===== config.mk =====
export PLATFORM = ihp-sg13g2
export DESIGN_NAME = wb_burst_master
export DESIGN_NICKNAME = d
export VERILOG_FILES = /design/src/rtl/wb_burst_master.sv
export SDC_FILE = /design/constraint.sdc
export NUM_CORES = 1
export LEC_CHECK = 0
export BUFFER_PORTS_ARGS = -buffer_cell sg13g2_buf_2
export CORE_MARGIN = 20
export CORE_UTILIZATION = 50
export DETAILED_ROUTE_END_ITERATION = 8
export GPL_TIMING_DRIVEN = 0
export PLACE_DENSITY = 0.83
export SLEW_MARGIN = 10
export SYNTH_ARGS = -nofsm -noshare
export SYNTH_HDL_FRONTEND = slang
export SYNTH_SLANG_ARGS = --single-unit

===== constraint.sdc =====
create_clock -name sys_clk -period 1.7 [get_ports sys_clk]
set_input_delay 0 -clock sys_clk [delete_from_list [all_inputs] [get_ports sys_clk]]
set_output_delay 0 -clock sys_clk [all_outputs]
set_load 0.05 [all_outputs]

===== src/rtl/wb_burst_master.sv =====
// Wishbone incrementing-burst master feeding the SDRAM controller slave port.
// Takes burst commands plus a write-data stream, returns read data as a stream, aborts stalled bursts.
module wb_burst_master #(
  parameter int unsigned DATA_WIDTH  = 32,
  parameter int unsigned APP_AW      = 26,
  parameter int unsigned TIMEOUT_CYC = 1024
) (
  input  logic                    sys_clk,
  input  logic                    sys_resetn,
  input  logic                    sdr_init_done,
  input  logic                    cmd_valid,
  output logic                    cmd_ready,
  input  logic                    cmd_we,
  input  logic [APP_AW-1:0]       cmd_addr,
  input  logic [3:0]              cmd_len,
  input  logic                    wr_valid,
  output logic                    wr_ready,
  input  logic [DATA_WIDTH-1:0]   wr_data,
  input  logic [DATA_WIDTH/8-1:0] wr_sel,
  output logic                    rd_valid,
  output logic [DATA_WIDTH-1:0]   rd_data,
  output logic                    rd_last,
  output logic                    err,
  output logic                    wb_cyc_o,
  output logic                    wb_stb_o,
  output logic                    wb_we_o,
  output logic [APP_AW-1:0]       wb_addr_o,
  output logic [DATA_WIDTH-1:0]   wb_dat_o,
  output logic [DATA_WIDTH/8-1:0] wb_sel_o,
  output logic [2:0]              wb_cti_o,
  input  logic                    wb_ack_i,
  input  logic [DATA_WIDTH-1:0]   wb_dat_i
);

  localparam int unsigned SW = DATA_WIDTH / 8;
  localparam int unsigned TW = $clog2(TIMEOUT_CYC + 1);
  localparam logic [2:0] CTI_INCR = 3'b010;
  localparam logic [2:0] CTI_END  = 3'b111;

  typedef enum logic [1:0] {IDLE, RD, WR} state_e;

  state_e                  state_q, state_d;
  logic [APP_AW-1:0]       addr_q, addr_d;
  logic                    we_q, we_d;
  logic [DATA_WIDTH-1:0]   dat_q, dat_d;
  logic [SW-1:0]           sel_q, sel_d;
  logic                    cyc_q, cyc_d;
  logic                    stb_q, stb_d;
  logic [2:0]              cti_q, cti_d;
  logic [4:0]              beats_q, beats_d;
  logic [4:0]              left_q, left_d;
  logic [4:0]              loaded_q, loaded_d;
  logic                    dvalid_q, dvalid_d;
  logic [TW-1:0]           tmo_q, tmo_d;
  logic                    rd_valid_q, rd_valid_d;
  logic [DATA_WIDTH-1:0]   rd_data_q, rd_data_d;
  logic                    rd_last_q, rd_last_d;
  logic                    err_q, err_d;

  logic ack;
  logic wr_hs;
  logic tmo_hit;

  // Acks are only meaningful while a beat is being presented.
  assign ack       = wb_ack_i && stb_q;
  assign cmd_ready = (state_q == IDLE) && sdr_init_done;
  assign wr_ready  = (state_q == WR) && (loaded_q < beats_q) && (!dvalid_q || ack);
  assign wr_hs     = wr_valid && wr_ready;
  assign tmo_hit   = stb_q && !wb_ack_i && (tmo_q == TW'(TIMEOUT_CYC - 1));

  always_comb begin
    state_d    = state_q;
    addr_d     = addr_q;
    we_d       = we_q;
    dat_d      = dat_q;
    sel_d      = sel_q;
    cyc_d      = cyc_q;
    stb_d      = stb_q;
    cti_d      = cti_q;
    beats_d    = beats_q;
    left_d     = left_q;
    loaded_d   = loaded_q;
    dvalid_d   = dvalid_q;
    tmo_d      = tmo_q;
    rd_valid_d = 1'b0;
    rd_data_d  = rd_data_q;
    rd_last_d  = 1'b0;
    err_d      = 1'b0;

    case (state_q)
      IDLE: begin
        if (cmd_valid && cmd_ready) begin
          addr_d   = cmd_addr;
          we_d     = cmd_we;
          beats_d  = 5'(cmd_len) + 5'd1;
          left_d   = 5'(cmd_len) + 5'd1;
          loaded_d = '0;
          dvalid_d = 1'b0;
          tmo_d    = '0;
          cyc_d    = 1'b1;
          cti_d    = (cmd_len == 4'd0) ? CTI_END : CTI_INCR;
          if (cmd_we) begin
            state_d = WR;
            stb_d   = 1'b0;
          end else begin
            state_d = RD;
            stb_d   = 1'b1;
            sel_d   = '1;
          end
        end
      end
      RD, WR: begin
        if (ack) begin
          addr_d = addr_q + APP_AW'(SW);
          left_d = left_q - 5'd1;
          tmo_d  = '0;
          cti_d  = (left_q > 5'd2) ? CTI_INCR : CTI_END;
        end else if (stb_q) begin
          tmo_d = tmo_q + TW'(1);
        end
        if (state_q == RD && ack) begin
          rd_valid_d = 1'b1;
          rd_data_d  = wb_dat_i;
          rd_last_d  = (left_q == 5'd1);
        end
        // Single holding register: reload on the ack cycle keeps stb high for back-to-back beats.
        if (state_q == WR) begin
          if (wr_hs) begin
            dat_d    = wr_data;
            sel_d    = wr_sel;
            dvalid_d = 1'b1;
            loaded_d = loaded_q + 5'd1;
          end else if (ack) begin
            dvalid_d = 1'b0;
          end
          stb_d = dvalid_d;
        end
        if ((ack && left_q == 5'd1) || tmo_hit) begin
          state_d  = IDLE;
          cyc_d    = 1'b0;
          stb_d    = 1'b0;
          dvalid_d = 1'b0;
          cti_d    = 3'b000;
          tmo_d    = '0;
          err_d    = tmo_hit;
        end
      end
      default: state_d = IDLE;
    endcase
  end

  always_ff @(posedge sys_clk or negedge sys_resetn) begin
    if (!sys_resetn) begin
      state_q    <= IDLE;
      addr_q     <= '0;
      we_q       <= 1'b0;
      dat_q      <= '0;
      sel_q      <= '0;
      cyc_q      <= 1'b0;
      stb_q      <= 1'b0;
      cti_q      <= 3'b000;
      beats_q    <= '0;
      left_q     <= '0;
      loaded_q   <= '0;
      dvalid_q   <= 1'b0;
      tmo_q      <= '0;
      rd_valid_q <= 1'b0;
      rd_data_q  <= '0;
      rd_last_q  <= 1'b0;
      err_q      <= 1'b0;
    end else begin
      state_q    <= state_d;
      addr_q     <= addr_d;
      we_q       <= we_d;
      dat_q      <= dat_d;
      sel_q      <= sel_d;
      cyc_q      <= cyc_d;
      stb_q      <= stb_d;
      cti_q      <= cti_d;
      beats_q    <= beats_d;
      left_q     <= left_d;
      loaded_q   <= loaded_d;
      dvalid_q   <= dvalid_d;
      tmo_q      <= tmo_d;
      rd_valid_q <= rd_valid_d;
      rd_data_q  <= rd_data_d;
      rd_last_q  <= rd_last_d;
      err_q      <= err_d;
    end
  end

  assign wb_cyc_o  = cyc_q;
  assign wb_stb_o  = stb_q;
  assign wb_we_o   = we_q;
  assign wb_addr_o = addr_q;
  assign wb_dat_o  = dat_q;
  assign wb_sel_o  = sel_q;
  assign wb_cti_o  = cti_q;
  assign rd_valid  = rd_valid_q;
  assign rd_data   = rd_data_q;
  assign rd_last   = rd_last_q;
  assign err       = err_q;

endmodule


# Word level (Yosys, flattened, before mapping)
# Index checks and enable logic that the tools add are counted.
# W data, S select, Z words.
# word_totals
out_inout_bits	105
ram_bits	0
inputBits	105
mem_bits_ro	0
elab_cells	114
mem_count	0
ff_bits	132
latchBits	0
# op_classes
bitwise	0
shift	0
n_div	0
mul	0
addsub	5
n_lt_le_gt_ge	2
mux	48
n_reduce_logical	29
n_eq_ne	13
# ops
cell	n
$mux W26	2
$pmux W26 S2	1
$mux W11	4
$add A26 B3 Y26 const B	1
$mux W5	5
$pmux W11 S2	1
$pmux W5 S2	2
$reduce_and A3 Y1	6
$mux W4	4
$mux W1	15
$mux W3	5
$add A11 B1 Y11 const B	1
$eq A11 B10 Y1 const B	1
$logic_and A1 B1 Y1	10
$ne A2 B2 Y1 const B	5
$pmux W4 S2	1
$mux W2	3
$ne A3 B3 Y1 const B	2
$pmux W1 S2	3
$pmux W3 S2	1
$reduce_and A2 Y1	3
$add A4 B1 Y5 const B	1
$add A5 B1 Y5 const B	1
$eq A5 B1 Y1 const B	1
16 further kinds	18

# Longest topological paths before layout
# depth
ltp_word	8
mapped_depth	10
ltp_nobuf	5

# Worst setup path after synthesis
# No wires, ideal clock.
# synth_timing
path_type	register -> register
startpoint	reg stb_q (netlist: wb_stb_o)
endpoint	reg dat_q[10] (netlist: wb_dat_o[10])
setup_time_ns	0.123
path_stages_with_launch	10
period_less_slack_ns	1.488
required_ns	1.577
path_buffers	4
arrival_time_ns	1.364
setup_slack_ns	0.212
cell_sequence	dfrbpq_1 > buf_4 > nand2_2 > a221oi_1 > buf_2 > nand2_2 > nor2_2 > buf_4 > buf_8 > mux2_1
# synth_between
elab_chain_cells	5
# synth_rtl
element	line	text
start: declaration	48	logic stb_q, stb_d;
start signal: assignment	178	stb_q <= stb_d;
$logic_and A1 B1 Y1	65	assign ack = wb_ack_i && stb_q;
$logic_or A1 B1 Y1	67	assign wr_ready = (state_q == WR) && (loaded_q < beats_q) && (!dvalid_q || ack);
$logic_and A1 B1 Y1	67	
$logic_and A1 B1 Y1	68	assign wr_hs = wr_valid && wr_ready;
$reduce_and A3 Y1 (no line)	--	
end signal: assignment	175	dat_q <= dat_d;
end: declaration	45	logic [DATA_WIDTH-1:0] dat_q, dat_d;
# No other way between the ends.
# A chain may end at the register's enable or synchronous reset.

# Worst setup path after layout
# layout_timing
startpoint	reg state_q[0]
endpoint	reg dat_q[13] (netlist: wb_dat_o[13])
# layout_between
elab_chain_cells	5
word_cells_on_any_way	7
cone_classes	2 x eq/ne; 5 x reduce/logical
# layout_rtl
element	line	text
start: declaration	42	state_e state_q, state_d;
start signal: assignment	172	state_q <= state_d;
$eq A2 B2 Y1	67, 90, 127	
$logic_and A1 B1 Y1 (2 in series)	67	
$logic_and A1 B1 Y1	68	
$reduce_and A3 Y1 (no line) (*)	--	
# Mark *: on every way between the ends. The rest lies on a longest branch, timed or not.

==> impl_metrics.json <==
{
  "status": "complete, but fails checks",
  "failed_checks": "max-fanout violations",
  "syn_avg_cell_area_um2": 19.0,
  "rrSetupSlack_ns": 0.10,
  "slowest_stage": "mux2_1",
  "regToRegEndpoint": "wb_dat_o[13]$_DFFE_PN0P_",
  "portBuffers": 207,
  "setup_violations": 0,
  "critPathMaxFanout": 8,
  "dp_cells": 867,
  "drt-initial-drc-count": 641,
  "critPathMaxStageDelay_ns": 0.19,
  "grt_max_degree": 17,
  "relSlewSlack_pct": 88.5,
  "reg2reg_depth": 12,
  "yosysWarnings": 1,
  "worst-path-buf-inv": 7,
  "grt_pass1_vias": 6385,
  "drt-total-wl_um": 34600,
  "rsz0062_at_grt": "no",
  "layout_commonest_cell": "buf_2",
  "whs_path_depth": 6,
  "cp.required_ns": 1.94,
  "clkSinkCount": 131,
  "die-height_um": 192,
  "period_needed_ns": 1.60,
  "detail-route-antenna-nets": 0,
  "fanout_violations": 1,
  "io_pins": 210,
  "final_util_pct": 76.8,
  "die_area_um2": 36700,
  "hold_path_end": "left_q[1]$_DFFE_PN0P_",
  "powerDensity_nw_per_um2": 983,
  "cts_buffers": 49,
  "antenna-diode-count": 0,
  "min_period_over_period_pct": 94.0,
  "yosysUniqueCellTypes": 35,
  "nWellTaps": 0,
  "cap_viol_max_count": 0,
  "crit_path_end_kind": "flop",
  "track_usage_pct": 12.1,
  "n_fill_cell": 819,
  "preCtsSetupSlack_ns": -0.149,
  "holdWs_ns": 0.134,
  "multiInputGateArea_um2": 4460,
  "mappedNetlistArea_um2": 11500,
  "path_cells": "buf_4 > nand2b_1 > buf_4 > a221oi_1 > buf_2 > buf_4 > nand2_2 > nor2_2 > buf_4 > buf_8 > buf_4 > mux2_1",
  "core_um2": 22300,
  "syn2layout_area_growth_pct": 49.2,
  "clkSlewWorstSetupHoldPaths_ns": 0.02,
  "critPathKind": "flop to flop",
  "root_buffer": "buf_8",
  "synthCells": 605,
  "h-tree-depth": 5,
  "ys_seq_elements": 131,
  "placed_area_um2": 13800,
  "vias_per_cell": 6.36,
  "synthFlopType": "dfrbpq_1",
  "antenna_found_initial": 0,
  "cts_tree": "built",
  "rows": 39,
  "hold_viol_final": 0,
  "timing.final.max_slew_violations": 0,
  "grt_pass1_wl_um": 49400,
  "design_area_um2": 17100,
  "firstDrtPassIters": 5,
  "crit_family": "buffers and inverters",
  "ir_drop_uv": 10700,
  "finClkSkew_ns": 0.0119,
  "mostFrequentLayoutCells": "219 x buf_2, 131 x dfrbpq_1, 102 x dlygate4sd3_1",
  "tightest_slew_ns": 0.288,
  "nNetsFinal": 1139,
  "final_cells": 1035,
  "arrival_ns": 1.84,
  "r2r_start": "state_q[0]$_DFFE_PN0P_",
  "drc": 0,
  "fin_ws_ns": 0.101,
  "drive_above_1_share_pct": 28.5,
  "hp-class": "input pin to flop",
  "regArea_um2": 6420,
  "p_leak_nw": 505,
  "critical_path.startpoint_type": "flop",
  "ys_seq_area_share_pct": 55.9,
  "dp.final_hpwl_um": 22200,
  "worstHoldStart": "sdr_init_done",
  "post_drt_wl_per_cell_um": 33.4,
  "initial_core_util_pct": 51.5,
  "syn-num-nets": 710,
  "cp_common_cell": "buf_4",
  "worstSkewPairLatency_ns": 0.37,
  "max_freq_mhz": 626,
  "cts_buffer_depth": 3,
  "overflow": 0,
  "die_w_um": 192,
  "place.gp.congestion": 0.577,
  "vias": 6583
}
==> how the worst max path moves through the flow <==
stage                                start                       end  depth (start not counted)
floorplan             wb_stb_o$_DFFE_PN0P_  wb_dat_o[10]$_DFFE_PN0P_                          9
global route        state_q[0]$_DFFE_PN0P_  wb_dat_o[13]$_DFFE_PN0P_                         12
global placement                sys_resetn   rd_data[31]$_DFFE_PN0P_                          1
detailed placement    wb_stb_o$_DFFE_PN0P_  wb_dat_o[27]$_DFFE_PN0P_                         11
CTS                   wb_stb_o$_DFFE_PN0P_  wb_dat_o[24]$_DFFE_PN0P_                         11
finish              state_q[0]$_DFFE_PN0P_  wb_dat_o[13]$_DFFE_PN0P_                         12
==> sequential cells by signal, summed over array words and instances (netlist names), 2 cells and up <==
register / cells
tmo_q: 11
left_q: 5
loaded_q: 5
wb_cti_o: 2
rd_data: 32
beats_q: 5
wb_addr_o: 26
wb_sel_o: 4
wb_dat_o: 32
state_q: 2
==> cell usage after synthesis (4+ instances only) <==
master    count  area (um^2)
dfrbpq_1    131         6420
o21ai_1      82          744
mux2_1       68         1230
a21oi_1      35          318
nand2_1      34          247
nand3_1      33          299
buf_1        32          232
nor2_1       26          189
inv_1        25          136
a22oi_1      12          130
nand4_1      12          131
and3_1       10          127
nand2b_1     10         90.7
nor3_1       10         90.7
buf_2         9         81.6
nor2b_1       9         81.6
a221oi_1      8          116
a21o_1        7         88.9
and2_1        5         45.4
nand3b_1      5         63.5
nor4_1        5         54.4
or2_1         5         45.4
or4_1         4         58.1
==> logic make-up (layout without fill, tap and decap cells) <==
group,count (synthesis),in the layout,share of synthesized area (%)
buffers and inverters,73,503,5.31
xor gates and xnor gates,5,5,0.632
DFF,131,131,55.9
muxes,68,68,10.7
and+or+nand+nor,183,183,15.1
AOI/OAI and AO/OA,145,145,12.3
==> power breakdown <==
group | switching (W) | internal (W)
combinational | 0.00408 | 0.00218
sequential | 0.000633 | 0.00596
clock | 0.00120 | 0.00279
total | 0.00591 | 0.0109
==> metrics by stage <==
| stage | TNS, ns | total power, W |
|---|---|---|
| after floorplan | 0 | 0.0104 |
| after global placement | -16.63 | 0.0120 |
| after detailed placement | -2.92 | 0.0123 |
| after CTS | 0 | 0.0164 |
| after global routing | 0 | 0.0174 |
| final | 0 | 0.0168 |
==> metal layers <==
metal,track usage (%),wire length [um],vias to the layer above
Metal1,-,-,3130
Metal2,31.9,18000,3148
Metal3,18.0,14800,303
Metal5,0,22,-
Metal4,0.0983,1700,2
==> worst register-to-register path, stage delays in order (launching register included) <==
cell,delay (ns)
dfrbpq_1,0.17
buf_4,0.09
nand2b_1,0.09
buf_4,0.10
a221oi_1,0.11
buf_2,0.13
buf_4,0.12
nand2_2,0.07
nor2_2,0.06
buf_4,0.13
buf_8,0.09
buf_4,0.12
mux2_1,0.19
==> layout make-up <==
type | count | share of cell area, %
clock inverter | 3 | 0.0953
timing repair buffer | 378 | 24.0
multi-input combinational | 401 | 26.0
buffer | 48 | 2.80
sequential | 131 | 37.5
clock buffer | 49 | 8.78
inverter | 25 | 0.794
==> what timing repair did <==
item                                    CTS  global route
pin swaps                                 0             3
hold buffers                            102             0
endpoints found under the hold margin   108             0
resized for setup                         6            15
endpoints found under the setup margin   25            44
setup buffers                             1            13
No activity file was read; power rests on OpenSTA's default activity.
